==> config.mk <==
export PLATFORM = asap7
export DESIGN_NAME = hc_lfsr_sched
export DESIGN_NICKNAME = d
export VERILOG_FILES = /design/src/rtl/hc_pkg.sv /design/src/rtl/hc_lfsr16.sv /design/src/rtl/hc_lfsr_sched.sv
export SDC_FILE = /design/constraint.sdc
export NUM_CORES = 1
export LEC_CHECK = 0
export BUFFER_PORTS_ARGS = -buffer_cell BUFx4_ASAP7_75t_R
export CELL_PAD_IN_SITES_DETAIL_PLACEMENT = 0
export CELL_PAD_IN_SITES_GLOBAL_PLACEMENT = 1
export CORE_MARGIN = 1.5
export CORE_UTILIZATION = 43
export CORNER = BC
export DETAILED_ROUTE_END_ITERATION = 10
export PLACE_DENSITY_LB_ADDON = 0.1
export SYNTH_ARGS = -nofsm -noshare
export SYNTH_HDL_FRONTEND = slang
export SYNTH_SLANG_ARGS = --single-unit
export TNS_END_PERCENT = 5
==> constraint.sdc <==
# times in ps, capacitances in fF
create_clock -name clk -period 203 [get_ports clk]
set_input_delay 10.15 -clock clk [delete_from_list [all_inputs] [get_ports clk]]
set_output_delay 10.15 -clock clk [all_outputs]
set_load 5 [all_outputs]
==> src/rtl/hc_pkg.sv <==
`default_nettype none
// ============================================================================
//  Module      : hc_pkg
//  Description : Shared constants, state encoding and LFSR step function for
//                the Hamming-code test-pattern burst scheduler.
//                Contents:
//                  LFSR_W, LFSR_RST       register width and reset value
//                  TAP_A..TAP_D           feedback tap positions (15,14,12,3)
//                  state_t                scheduler states IDLE/RUN/GAP/DONE
//                  lfsr_next()            one step of the 16-bit LFSR
//  Revision    : 1.0 - initial release
// ============================================================================
package hc_pkg;

    localparam int          LFSR_W   = 16;
    localparam logic [15:0] LFSR_RST = 16'h0001;

    localparam int TAP_A = 15;
    localparam int TAP_B = 14;
    localparam int TAP_C = 12;
    localparam int TAP_D = 3;

    typedef enum logic [1:0] {
        IDLE = 2'd0,
        RUN  = 2'd1,
        GAP  = 2'd2,
        DONE = 2'd3
    } state_t;

    // The NOR term forces a 1 into the shift-in position whenever all taps
    // are zero, so the all-zero state (e.g. a zero seed) escapes to 0x0001
    // instead of locking up.
    function automatic logic [LFSR_W-1:0] lfsr_next(input logic [LFSR_W-1:0] r);
        logic w_fb;
        logic w_zero;
        w_fb   = r[TAP_A] ^ r[TAP_B] ^ r[TAP_C] ^ r[TAP_D];
        w_zero = ~(r[TAP_A] | r[TAP_B] | r[TAP_C] | r[TAP_D]);
        return {r[LFSR_W-2:0], w_fb | w_zero};
    endfunction

endpackage : hc_pkg
`default_nettype wire

==> src/rtl/hc_lfsr16.sv <==
`default_nettype none
// ============================================================================
//  Module      : hc_lfsr16
//  Description : 16-bit test-pattern LFSR register with synchronous load.
//  Ports       :
//    clk       in   1   clock, rising edge
//    rst       in   1   asynchronous active-high reset (q -> LFSR_RST)
//    en        in   1   advance one step
//    load      in   1   load load_val (takes priority over en)
//    load_val  in   16  value to load
//    q         out  16  current LFSR state
//  Revision    : 1.0 - initial release
// ============================================================================
module hc_lfsr16
    import hc_pkg::*;
(
    input  logic              clk,
    input  logic              rst,
    input  logic              en,
    input  logic              load,
    input  logic [LFSR_W-1:0] load_val,
    output logic [LFSR_W-1:0] q
);

    logic [LFSR_W-1:0] r_q;

    always_ff @(posedge clk or posedge rst) begin
        if (rst) begin
            r_q <= LFSR_RST;
        end else if (load) begin
            r_q <= load_val;
        end else if (en) begin
            r_q <= lfsr_next(r_q);
        end
    end

    assign q = r_q;

endmodule : hc_lfsr16
`default_nettype wire

==> src/rtl/hc_lfsr_sched.sv <==
`default_nettype none
// ============================================================================
//  Module      : hc_lfsr_sched
//  Description : Burst scheduler for the 16-bit Hamming-code test-pattern
//                LFSR. Seeds the LFSR, offers a counted burst of words over a
//                valid/ready handshake (stepping only on accepted transfers),
//                inserts optional idle gaps, supports abort and pulses done.
//  Parameters  :
//    LEN_W       width of burst_len / word_idx
//    GAP_CYCLES  idle cycles forced between accepted words (0 = none)
//  Ports       :
//    clk, rst    clock (rising edge), asynchronous active-high reset
//    seed_load   load seed into LFSR (IDLE only)
//    seed        seed value
//    start       begin burst (IDLE only)
//    burst_len   words in burst, sampled on start
//    abort       terminate burst early (RUN/GAP)
//    word        data word offered (current LFSR state)
//    word_valid  word offered
//    word_ready  encoder accepts word
//    word_idx    words accepted in current burst
//    busy        high in RUN/GAP/DONE
//    done        one-cycle pulse at burst end
//  Revision    : 1.0 - initial release
// ============================================================================
module hc_lfsr_sched
    import hc_pkg::*;
#(
    parameter int LEN_W      = 8,
    parameter int GAP_CYCLES = 0
)(
    input  logic              clk,
    input  logic              rst,
    input  logic              seed_load,
    input  logic [LFSR_W-1:0] seed,
    input  logic              start,
    input  logic [LEN_W-1:0]  burst_len,
    input  logic              abort,
    output logic [LFSR_W-1:0] word,
    output logic              word_valid,
    input  logic              word_ready,
    output logic [LEN_W-1:0]  word_idx,
    output logic              busy,
    output logic              done
);

    // Gap counter is sized to hold GAP_CYCLES; kept at least one bit wide so
    // the back-to-back configuration still elaborates cleanly.
    localparam int              GAP_W      = $clog2(GAP_CYCLES + 2);
    localparam logic [GAP_W-1:0] c_gap_init = GAP_W'((GAP_CYCLES > 0) ? (GAP_CYCLES - 1) : 0);

    state_t            r_state;
    state_t            w_state_nxt;
    logic [LEN_W-1:0]  r_rem;
    logic [LEN_W-1:0]  r_idx;
    logic [GAP_W-1:0]  r_gap;
    logic              w_xfer;
    logic              w_seed_load;
    logic [LFSR_W-1:0] w_lfsr_q;

    assign w_xfer      = (r_state == RUN) && word_ready;
    assign w_seed_load = (r_state == IDLE) && seed_load;

    hc_lfsr16 u_lfsr (
        .clk      (clk),
        .rst      (rst),
        .en       (w_xfer),
        .load     (w_seed_load),
        .load_val (seed),
        .q        (w_lfsr_q)
    );

    always_ff @(posedge clk or posedge rst) begin
        if (rst) begin
            r_state <= IDLE;
        end else begin
            r_state <= w_state_nxt;
        end
    end

    always_comb begin
        w_state_nxt = r_state;
        case (r_state)
            IDLE: begin
                if (start) begin
                    w_state_nxt = (burst_len == '0) ? DONE : RUN;
                end
            end
            RUN: begin
                // A transfer coinciding with abort still counts; both the
                // last-word and abort paths land in DONE.
                if (w_xfer && (r_rem == LEN_W'(1))) begin
                    w_state_nxt = DONE;
                end else if (abort) begin
                    w_state_nxt = DONE;
                end else if (w_xfer && (GAP_CYCLES > 0)) begin
                    w_state_nxt = GAP;
                end
            end
            GAP: begin
                if (abort) begin
                    w_state_nxt = DONE;
                end else if (r_gap == '0) begin
                    w_state_nxt = RUN;
                end
            end
            DONE: begin
                w_state_nxt = IDLE;
            end
            default: begin
                w_state_nxt = IDLE;
            end
        endcase
    end

    // Remaining-word, accepted-word and gap counters. word_idx is only
    // cleared on start so it keeps the final count visible after DONE.
    always_ff @(posedge clk or posedge rst) begin
        if (rst) begin
            r_rem <= '0;
            r_idx <= '0;
            r_gap <= '0;
        end else begin
            case (r_state)
                IDLE: begin
                    if (start) begin
                        r_rem <= burst_len;
                        r_idx <= '0;
                    end
                end
                RUN: begin
                    if (w_xfer) begin
                        r_rem <= r_rem - LEN_W'(1);
                        r_idx <= r_idx + LEN_W'(1);
                        r_gap <= c_gap_init;
                    end
                end
                GAP: begin
                    if (r_gap != '0) begin
                        r_gap <= r_gap - GAP_W'(1);
                    end
                end
                default: begin
                end
            endcase
        end
    end

    assign word       = w_lfsr_q;
    assign word_valid = (r_state == RUN);
    assign word_idx   = r_idx;
    assign busy       = (r_state != IDLE);
    assign done       = (r_state == DONE);

endmodule : hc_lfsr_sched
`default_nettype wire

After elaboration in Yosys (flattened, before gate mapping)
Index checks and enable logic that the tools add are counted.
- output and inout port bits: 27
- bits in registers: 35
- RAM bits: 0
- latch bits: 0
- ROM bits: 0
- memories kept: 0
- logic and storage cells: 54
- shifts and indexed selects: 0
- $add $sub $neg: 3
- divide/modulo/power cells: 0
- mux-type cells: 18
- reduce and logical (&&, ||, !) cells: 12
- bitwise operators: 8
- equality and inequality tests: 8
- $lt $le $gt $ge: 0
- multipliers: 0
- operator list (cell ; number):
    2-to-1 mux 16 bit ; 2
    2-to-1 mux 8 bit ; 4
    case mux 8 bit (2 select lines) ; 2
    2-to-1 mux 2 bit ; 6
    adder 8 x 1 -> 8 bit, second input constant ; 1
    == test 8 x 1 -> 1 bit, second input constant ; 1
    zero test 8 bit ; 1
    case mux 2 bit (4 select lines) ; 1
    nonzero test 2 bit ; 4
    subtractor 8 x 1 -> 8 bit, second input constant ; 1
    AND reduction 3 bit ; 2
    == test 2 bit, second input constant ; 2
    bitwise OR 1 bit ; 4
    logical AND 1 bit ; 3
    != test 3 x 2 -> 1 bit, second input constant ; 1
    != test 3 bit, second input constant ; 1
    XOR 1 bit ; 3
    == test 2 x 1 -> 1 bit, second input constant ; 1
    zero test 2 bit ; 1
    2-to-1 mux 1 bit ; 2
    != test 2 x 1 -> 1 bit, second input constant ; 1
    != test 2 bit, second input constant ; 1
    case mux 1 bit (2 select lines) ; 1
    AND reduction 2 bit ; 1
    other kinds (2) ; 2

Logic depth before layout (Yosys ltp)
Gate-level depths: netlist of the first run.
- word-level depth: 7
- gate-level depth with buffers: 6
- mapped depth without buffers: 6

Hierarchy
Synthesis of the first run repeated with hierarchy kept, for this count alone.
- cell total of the unflattened synthesis: 220
- area, all modules: 29.699 um2
- modules (own cells, without submodules) (module ; instances ; cells each ; area an instance (um2)):
    hc_lfsr_sched ; 1 ; 125 ; 16.738
    hc_lfsr16 ; 1 ; 95 ; 12.962

Worst setup path after synthesis of the first run
No wires, ideal clock.
- path type: register -> register
- from: register r_state[0]
- to: register r_rem[1]
- data required time: 187.2 ps
- arrival: 164.5 ps
- path slack: 22.7 ps
- library setup time: 15.8 ps
- cell stages (with the launch flop): 7
- path through: DFFASRHQNx1 AND2x4 AO21x2 AND2x2 BUFx6f OA21x2 OAI22x1
- cells in the longest elaborated chain, start to end: 4
- elaborated cells between the ends (all ways): 8
- those cells by class: eq/ne: 3; mux: 1; reduce/logical: 4
- RTL lines (what ; RTL line ; RTL):
    start, declared ; hc_lfsr_sched.sv:52 ; state_t r_state;
    start signal, assigned ; hc_lfsr_sched.sv:77 ; r_state <= w_state_nxt;
    == test 2 x 1 -> 1 bit ; hc_lfsr_sched.sv:61, hc_lfsr_sched.sv:124 ;
    logical AND 1 bit ; hc_lfsr_sched.sv:61 ; assign w_xfer = (r_state == RUN) && word_ready;
    != test 2 x 1 -> 1 bit (no line) ; n/a ;
    AND reduction 3 bit (no line) ; n/a ;
    end signal, assigned ; hc_lfsr_sched.sv:127 ; r_rem <= burst_len;
    end signal, assigned ; hc_lfsr_sched.sv:133 ; r_rem <= r_rem - LEN_W'(1);
    end, declared ; hc_lfsr_sched.sv:54 ; logic [LEN_W-1:0] r_rem;
Parallel ways exist; a longest one is shown, timed or not.
A chain may end at the register's enable or synchronous reset.

Worst setup path in the final report of the first run
- from: register r_state[1]
- to: output word_valid
- cells in the longest elaborated chain, start to end: 1
- RTL lines (what ; RTL line ; RTL):
    == test 2 x 1 -> 1 bit ; hc_lfsr_sched.sv:150 ; assign word_valid = (r_state == RUN);
    end, declared ; hc_lfsr_sched.sv:40 ; output logic word_valid,
Every way passes these cells.

==> qor.txt, run 1 <==
Hold Startpoint = burst_len[6]
row cnt = 30
WL M4 = 60 µm
Final TNS setup = 0 ps
area of the mapped netlist = 29.5 µm²
P per Cell Area = 45400 mW/mm²
Post-Synthesis Cells = 207
Die Area = 127 µm²
vias per cell = 6.21
critical path class = register to output pin
Total Wirelength = 649 µm
maximum VDD drop = 8.86 mV
outcome = completed
DR iter-0 viols = 34
post-route antenna net violation count = 0
DR pass1 iterations = 2
WHS Endpoint = r_rem[6]
Post-route DRC = 0
Synth cell types = 33
CP required = 193 ps
RR Startpoint = r_state[1]
cells along the critical path = BUFx6f > NAND2x2 > INVx3 > BUFx4
Synth warnings = 1
grt total ovfl = 0
Yosys top cell by area = DFFASRHQNx1
# resized after CTS = 0
area delta synth->final = 42.2%
type of the tightest min-delay check = input port to register
Final Hold Vio Count = 0
CTS Root Cell = BUFx2
WL/cell = 1.62 µm
dpl hpwl = 490 µm
Antenna diodes = 0
Synth top area share = 43.7%
CORE AREA = 66.9 µm²
capturing element type of the critical path = output pin
sequential area share after synthesis = 43.7%
dominant cells by area after synthesis = DFFASRHQNx1 (44%), OA211x2 (6.7%), NAND2x1 (5.3%)
switching power share of the total = 40.7%
Starting Density = 44.0%
FMAX = 5.18 GHz
die height = 11.3 µm
utilization after layout = 62.6%
M3 wire len = 300 µm
Skew-Pair Late Insertion Delay = 37 ps
hold path cells = 4
Max stage delay on crit path = 60 ps
Avg Inst Size Synth = 0.142 µm²
fin. max-slew vios = 0
ys async rst share = 100%
DR top layer = M5
Slew headroom = 74.5%
first-pass GRT wire length = 1050 µm
leak pwr = 0.0216 µW
Worst Max-Slew Pin Slew = 81.6 ps
fin crit period = 193 ps
wl on M2 = 253 µm
Reg power frac = 28.1%
Pint = 1130 µW
Synth Flop Type = DFFASRHQNx1
Final setup viols = 0
Total GRT Usage = 6.36%
CTS clock-pin slew for the worst setup and hold paths = 23 ps
chip width = 11.3 µm
Placer Congestion = 0.534
Clk pwr share = 9.7%
CTS max path bufs = 2
Max FO, Critical Path = 9
CTS Buf Count = 5
Tcrit/Tclk final = 95.2%
Final Skew = 3.20 ps
Reg2Reg Depth = 6
detailed-route via count = 2483
CTS tree = built
FF-to-FF setup slack = 18 ps
max-cap violations = 0
P_sw = 775 µW
combinational share of power = 62.3%
share of layout cells above drive strength 1 = 47.6%
number of clock sinks = 34
vias in the first global route = 2378
pin count of the biggest net entering global routing = 33
crit start category = register
Arr. time, crit path = 183 ps
IO Count = 57
CP max-delay cell = DFFASRHQNx1
Yosys reg bits = 34
PortBufs = 56
CTS H-tree lvls = 2
RSZ-0062 raised after global routing = false
layout net count = 369
RR Endpoint = u_lfsr.q[10]
flip-flops by register name, indices dropped and copies added, names as in the netlist:
| register | count |
|---|---|
| r_rem | 8 |
| r_state | 2 |
| u_lfsr.q | 16 |
| word_idx | 8 |
repair_timing:
action | CTS | global route
setup buffers | 0 | 1
hold buffers | 26 | 9
endpoints found under the hold margin | 32 | 9
setup endpoints to repair | 0 | 1
metrics by stage:
step / setup slack (ps) / power, µW / instances / hold slack, ps / instance area, µm²
2_1_floorplan: 22.7 / 1450 / 240 / 12.3 / 30.9
3_3_place_gp: 19.6 / 1700 / 356 / 30.6 / 38.3
3_5_place_dp: 16.7 / 1710 / 356 / 30.8 / 38.3
4_1_cts: 6.57 / 1900 / 390 / 0.198 / 41.1
5_1_grt: 0.340 / 1970 / 400 / 0.173 / 41.9
6_report: 9.84 / 1900 / 400 / 0.963 / 41.9
cells by family (layout without fill, tap and decap cells):
logic type             Yosys count  in the layout  synth area share [%]
AO/OA/AOI/OAI                   70             70                  26.2
AND/OR/NAND/NOR                 59             59                  19.8
buffers and inverters           39            139                  7.87
flip-flops                      34             34                  43.7
XOR/XNOR                         4              4                  2.23
other                            1             34                 0.148
cells in the final DEF, fill, tap and decap left out, types with 7 or more instances in the layout:
master,count
TIEHIx1,34
BUFx2,40
OA21x2,7
DFFASRHQNx1,34
NAND2x1,18
AO21x2,12
BUFx4,56
AND3x1,11
AOI21x1,9
AO21x1,16
OR3x1,7
INVx1,29
OA211x2,17
cell usage after synthesis, types with 2 or more instances:
master and instances:
AND2x2 4, AND2x4 2, AND3x1 11, AND4x1 3, AO21x1 16, AO21x2 12, AOI21x1 9, BUFx2 4
BUFx6f 4, DFFASRHQNx1 34, INVx1 29, NAND2x1 18, NAND2x2 2, NOR2x1 2, OA211x2 17, OA21x2 7
OAI22x1 4, OR3x1 7, OR4x1 6, XNOR2x2 3
worst max path at each step:
| stage | slack, ps | endpoint | depth (start not counted) | start |
|---|---|---|---|---|
| after global routing | 0.3 | word_valid | 4 | r_state[1] |
| final | 10 | word_valid | 4 | r_state[1] |
| after detailed placement | 17 | word_idx[4] | 5 | r_state[0] |
| after CTS | 7 | word_valid | 4 | r_state[0] |
| after floorplan | 23 | r_rem[1] | 6 | r_state[0] |
| after global placement | 20 | word_idx[4] | 5 | r_state[0] |
per-layer routing:
layer / track usage [%] / vias to the layer above
M3: 12.2 / 123
M2: 13.8 / 1382
M1: - / 944
M5: 2.59 / 0
M7: 0 / -
M6: 0 / 0
M4: 2.54 / 34
power groups by stage:
stage | logic (µW) | registers [µW] | clock network [µW]
after CTS | 1170 | 543 | 186
after floorplan | 914 | 541 | 0
after detailed placement | 1160 | 550 | 0
final | 1190 | 534 | 184
after global placement | 1150 | 550 | 0
after global routing | 1230 | 543 | 194
critical path, delay by kind of cell, from the launching register on:
family	cells	cell delay, ps
buffers and inverters	3	62
flip-flops	1	60
AND/OR/NAND/NOR	1	20
final cells by class:
class | count | area, µm²
timing repair buffer | 100 | 9.23
clock buffer | 8 | 0.889
tie | 34 | 1.49
sequential | 34 | 12.9
multi-input combinational | 133 | 14.2
inverter | 31 | 1.44
fill | 407 | 25.0
tap | 60 | 1.75
Note: power is estimated with default switching activity, not from simulation.
==> run 2: changes to the inputs <==
--- a/config.mk
+++ b/config.mk
@@ -13,6 +13,7 @@
 export CORNER = BC
 export DETAILED_ROUTE_END_ITERATION = 10
 export PLACE_DENSITY_LB_ADDON = 0.1
+export SETUP_SLACK_MARGIN = 15.0
 export SYNTH_ARGS = -nofsm -noshare
 export SYNTH_HDL_FRONTEND = slang
 export SYNTH_SLANG_ARGS = --single-unit
==> qor.txt, run 2 (synthesis results as in run 1) <==
outcome = completed
DR iter-0 viols = 29
area delta synth->final = 42.5%
WL/cell = 1.62 µm
share of layout cells above drive strength 1 = 47.8%
FMAX = 5.61 GHz
layout net count = 370
vias per cell = 6.15
pre-CTS WS = 16.7 ps
dpl hpwl = 490 µm
CTS H-tree lvls = 2
CTS Buf Count = 5
DR pass1 iterations = 3
CP max-delay cell = DFFASRHQNx1
detailed-route via count = 2465
CTS max path bufs = 2
capturing element type of the critical path = output pin
number of clock sinks = 34
Total Wirelength = 649 µm
post-route antenna net violation count = 0
wl on M2 = 258 µm
CORE AREA = 66.9 µm²
cells along the critical path = BUFx6f > INVx5 > NAND2x2 > INVx3 > BUFx4
Max stage delay on crit path = 45 ps
max reg flops = 16
CTS clock-pin slew for the worst setup and hold paths = 23 ps
critical path class = register to output pin
Worst Max-Slew Pin Slew = 81.4 ps
Final Hold Vio Count = 0
Antenna diodes = 0
IO Count = 57
utilization after layout = 62.7%
maximum VDD drop = 8.85 mV
Final Skew = 3.23 ps
fin cells = 401
fin. max-slew vios = 0
max-cap violations = 0
WL M4 = 58 µm
WHS = 0.982 ps
Slew headroom = 74.6%
most common cell after layout, fill and taps aside = BUFx4
type of the tightest min-delay check = input port to register
Final TNS setup = 0 ps
Post-route DRC = 0
leak pwr = 0.0217 µW
CP required = 193 ps
RSZ-0062 raised after global routing = false
Placer Congestion = 0.534
CTS tree = built
Tcrit/Tclk final = 87.8%
Max FO, Critical Path = 9
M3 wire len = 297 µm
CTS Root Cell = BUFx2
Arr. time, crit path = 168 ps
crit start category = register
vias in the first global route = 2384
first-pass GRT wire length = 1050 µm
Buf+Inv Stages, Crit Path = 4
commonest non-fill, non-tap cells in the layout = BUFx4 (56), BUFx2 (40), DFFASRHQNx1 (34), TIEHIx1 (34), INVx1 (29)
die height = 11.3 µm
fin crit period = 178 ps
Skew-Pair Late Insertion Delay = 37 ps
Final setup viols = 0
chip width = 11.3 µm
Starting Density = 44.0%
P per Cell Area = 45500 mW/mm²
Total GRT Usage = 6.37%
pin count of the biggest net entering global routing = 33
PortBufs = 56
row cnt = 30
placed cells = 356
grt total ovfl = 0
crit-path leading delay family = buffers and inverters
fin worst setup slack = 24.8 ps
Die Area = 127 µm²
-- run 2: cell count changes in the layout (fill, tap and decap cells not counted) --
cell / change
BUFx3: +1
-- run 2: metrics by stage --
stage	total power [µW]	instance area, µm²
6_report	1910	42.0
5_1_grt	1980	42.0
4_1_cts	1910	41.3
3_5_place_dp	1710	38.3
3_3_place_gp	1700	38.3
2_1_floorplan	1450	30.9
-- run 2: routing by layer --
| layer | vias to the layer above | track usage [%] | share of wire, % |
|---|---|---|---|
| M3 | 119 | 12.3 | 46 |
| M1 | 946 | - | - |
| M2 | 1366 | 13.9 | 40 |
| M4 | 34 | 2.47 | 8.9 |
| M5 | 0 | 2.59 | 5.2 |
| M7 | - | 0 | 0 |
| M6 | 0 | 0 | 0 |
-- run 2: timing repair --
item                                    in CTS  in global routing
setup buffers                                2                  0
hold endpoints to repair                    32                  9
resized for setup                            0                  0
hold buffers                                26                  9
endpoints found under the setup margin       4                  0
-- run 2: path summary, 6_finish.rpt --
| kind | cells after the start | endpoint | startpoint | slack, ps |
|---|---|---|---|---|
| max in group asynchronous | 4 | u_lfsr.q[0] | rst | 140 |
| min reg2reg | 1 | word_idx[0] | word_idx[0] | 41 |
| min in group asynchronous | 3 | u_lfsr.q[4] | rst | 3 |
| max | 5 | word_valid | r_state[0] | 25 |
| max reg2reg | 5 | r_rem[7] | r_rem[2] | 25 |
| min | 4 | r_rem[6] | burst_len[6] | 1 |
-- run 2: area by class of cell --
type	instances	area, µm²
clock buffers	8	0.889
fillers	404	24.9
inverters	31	1.44
multi-input cells	133	14.2
flip-flops and latches	34	12.9
well taps	60	1.75
tie cells	34	1.49
repair buffers	101	9.32
-- run 2: tightest hold or removal path, cell delays in order --
cell	delay, ps
BUFx2	10
BUFx4	18
AOI22x1	8
OAI22x1	7
-- run 2: power by group --
group	internal (µW)	switching (µW)	leakage, µW
Combinational	616	581	0.0170
Sequential	419	109	0.00395
Clock	99.3	85.0	0.000674
==> run 3: changes to the inputs <==
--- a/config.mk
+++ b/config.mk
@@ -11,8 +11,10 @@
 export CORE_MARGIN = 1.5
 export CORE_UTILIZATION = 43
 export CORNER = BC
+export CTS_CLUSTER_DIAMETER = 50
 export DETAILED_ROUTE_END_ITERATION = 10
 export PLACE_DENSITY_LB_ADDON = 0.1
+export RECOVER_POWER = 50
 export SETUP_SLACK_MARGIN = 15.0
 export SYNTH_ARGS = -nofsm -noshare
 export SYNTH_HDL_FRONTEND = slang
==> qor.txt, run 3 (synthesis results as in run 1) <==
fin crit period = 178 ps
Max stage delay on crit path = 45 ps
CP max-delay cell = DFFASRHQNx1
CTS clock-pin slew for the worst setup and hold paths = 23 ps
Design Area, Final = 41.9 µm²
Pint = 1130 µW
Placer Congestion = 0.534
Die Area = 127 µm²
Total GRT Usage = 6.37%
Slew headroom = 75.0%
Area after DPL = 38.3 µm²
DR pass1 iterations = 3
CORE AREA = 66.9 µm²
Total Wirelength = 649 µm
most common cell after layout, fill and taps aside = BUFx4
Final Skew = 3.23 ps
crit start category = register
dpl hpwl = 490 µm
Tcrit/Tclk final = 87.8%
M3 wire len = 297 µm
Clk pwr share = 9.7%
Worst Max-Slew Pin Slew = 79.9 ps
cells along the critical path = BUFx6f > INVx5 > NAND2x2 > INVx3 > BUFx4
type of the tightest min-delay check = input port to register
fin. max-slew vios = 0
capturing element type of the critical path = output pin
layout net count = 370
Reg power frac = 27.7%
DR iter-0 viols = 29
maximum VDD drop = 8.86 mV
combinational share of power = 62.7%
switching power share of the total = 40.7%
chip width = 11.3 µm
outcome = completed
Max FO, Critical Path = 9
FF-to-FF setup slack = 25 ps
Arr. time, crit path = 168 ps
area delta synth->final = 42.4%
row cnt = 30
share of layout cells above drive strength 1 = 47.8%
CP required = 193 ps
number of clock sinks = 34
pin count of the biggest net entering global routing = 33
die height = 11.3 µm
CTS Buf Count = 5
fin cells = 401
CTS max path bufs = 2
CTS Root Cell = BUFx2
WL M4 = 58 µm
# resized after CTS = 0
RSZ-0062 raised after global routing = false
Final setup viols = 0
CTS H-tree lvls = 2
P per Cell Area = 45500 mW/mm²
post-route antenna net violation count = 0
Starting Density = 44.0%
vias per cell = 6.15
Antenna diodes = 0
IO Count = 57
wl on M2 = 258 µm
leak pwr = 0.0216 µW
Skew-Pair Late Insertion Delay = 37 ps
vias in the first global route = 2384
FMAX = 5.61 GHz
commonest non-fill, non-tap cells in the layout = BUFx4 (56), BUFx2 (43), DFFASRHQNx1 (34), TIEHIx1 (34), INVx1 (29)
max reg flops = 16
Final Hold Vio Count = 0
CTS tree = built
WL/cell = 1.62 µm
placed cells = 356
max-cap violations = 0
P_sw = 775 µW
detailed-route via count = 2465
grt total ovfl = 0
Post-route DRC = 0
first-pass GRT wire length = 1050 µm
PortBufs = 56
Final TNS setup = 0 ps
critical path class = register to output pin
-- run 3: cell types whose count changed in the layout (fill, tap and decap cells not counted) --
| cell | delta |
|---|---|
| BUFx2 | +3 |
| BUFx3 | -3 |
-- run 3: per-layer routing --
layer	vias up	part of all wire, %	GRT usage, %
M5	0	5.2	2.59
M4	34	8.9	2.47
M2	1366	40	13.9
M6	0	0	0
M1	946	-	-
M7	-	0	0
M3	119	46	12.3
-- run 3: what timing repair did --
action	in CTS	in global routing
hold buffers	26	9
setup buffers	2	0
endpoints found under the setup margin	4	0
endpoints found under the hold margin	32	9
-- run 3: power groups by stage --
stage	Clock, µW	Sequential [µW]	Combinational, µW
floorplan	0	541	914
finish	184	528	1200
detailed placement	0	550	1160
global placement	0	550	1150
CTS	186	528	1200
global route	194	536	1240
-- run 3: path summary, 6_finish.rpt --
check	end	from	cells past startpoint
min in group asynchronous	u_lfsr.q[4]	rst	3
setup reg to reg	r_rem[7]	r_rem[2]	5
hold reg to reg	word_idx[0]	word_idx[0]	1
hold / removal	r_rem[6]	burst_len[6]	4
max in group asynchronous	u_lfsr.q[0]	rst	4
setup / recovery	word_valid	r_state[0]	5
-- run 3: worst max-delay path: cells and delay by family (launching register included) --
family / cells / cell delay (ps)
buffers and inverters: 4 / 64
flip-flops: 1 / 45
AND/OR/NAND/NOR: 1 / 19
-- run 3: final cells by class --
type / instances / area, µm²
inverter: 31 / 1.44
timing repair buffer: 101 / 9.27
tie: 34 / 1.49
clock buffer: 8 / 0.889
multi-input combinational: 133 / 14.2
tap: 60 / 1.75
fill: 405 / 25.0
sequential: 34 / 12.9
-- run 3: metrics by stage --
step                utilization [%]  hold WS [ps]  setup slack (ps)  power, µW
floorplan                         -          12.3              22.7       1450
global placement               57.3          30.6              19.6       1700
detailed placement             57.3          30.8              16.7       1710
CTS                            61.8         0.198              23.8       1910
global route                   62.7         0.173              16.9       1970
finish                         62.7         0.982              24.8       1910
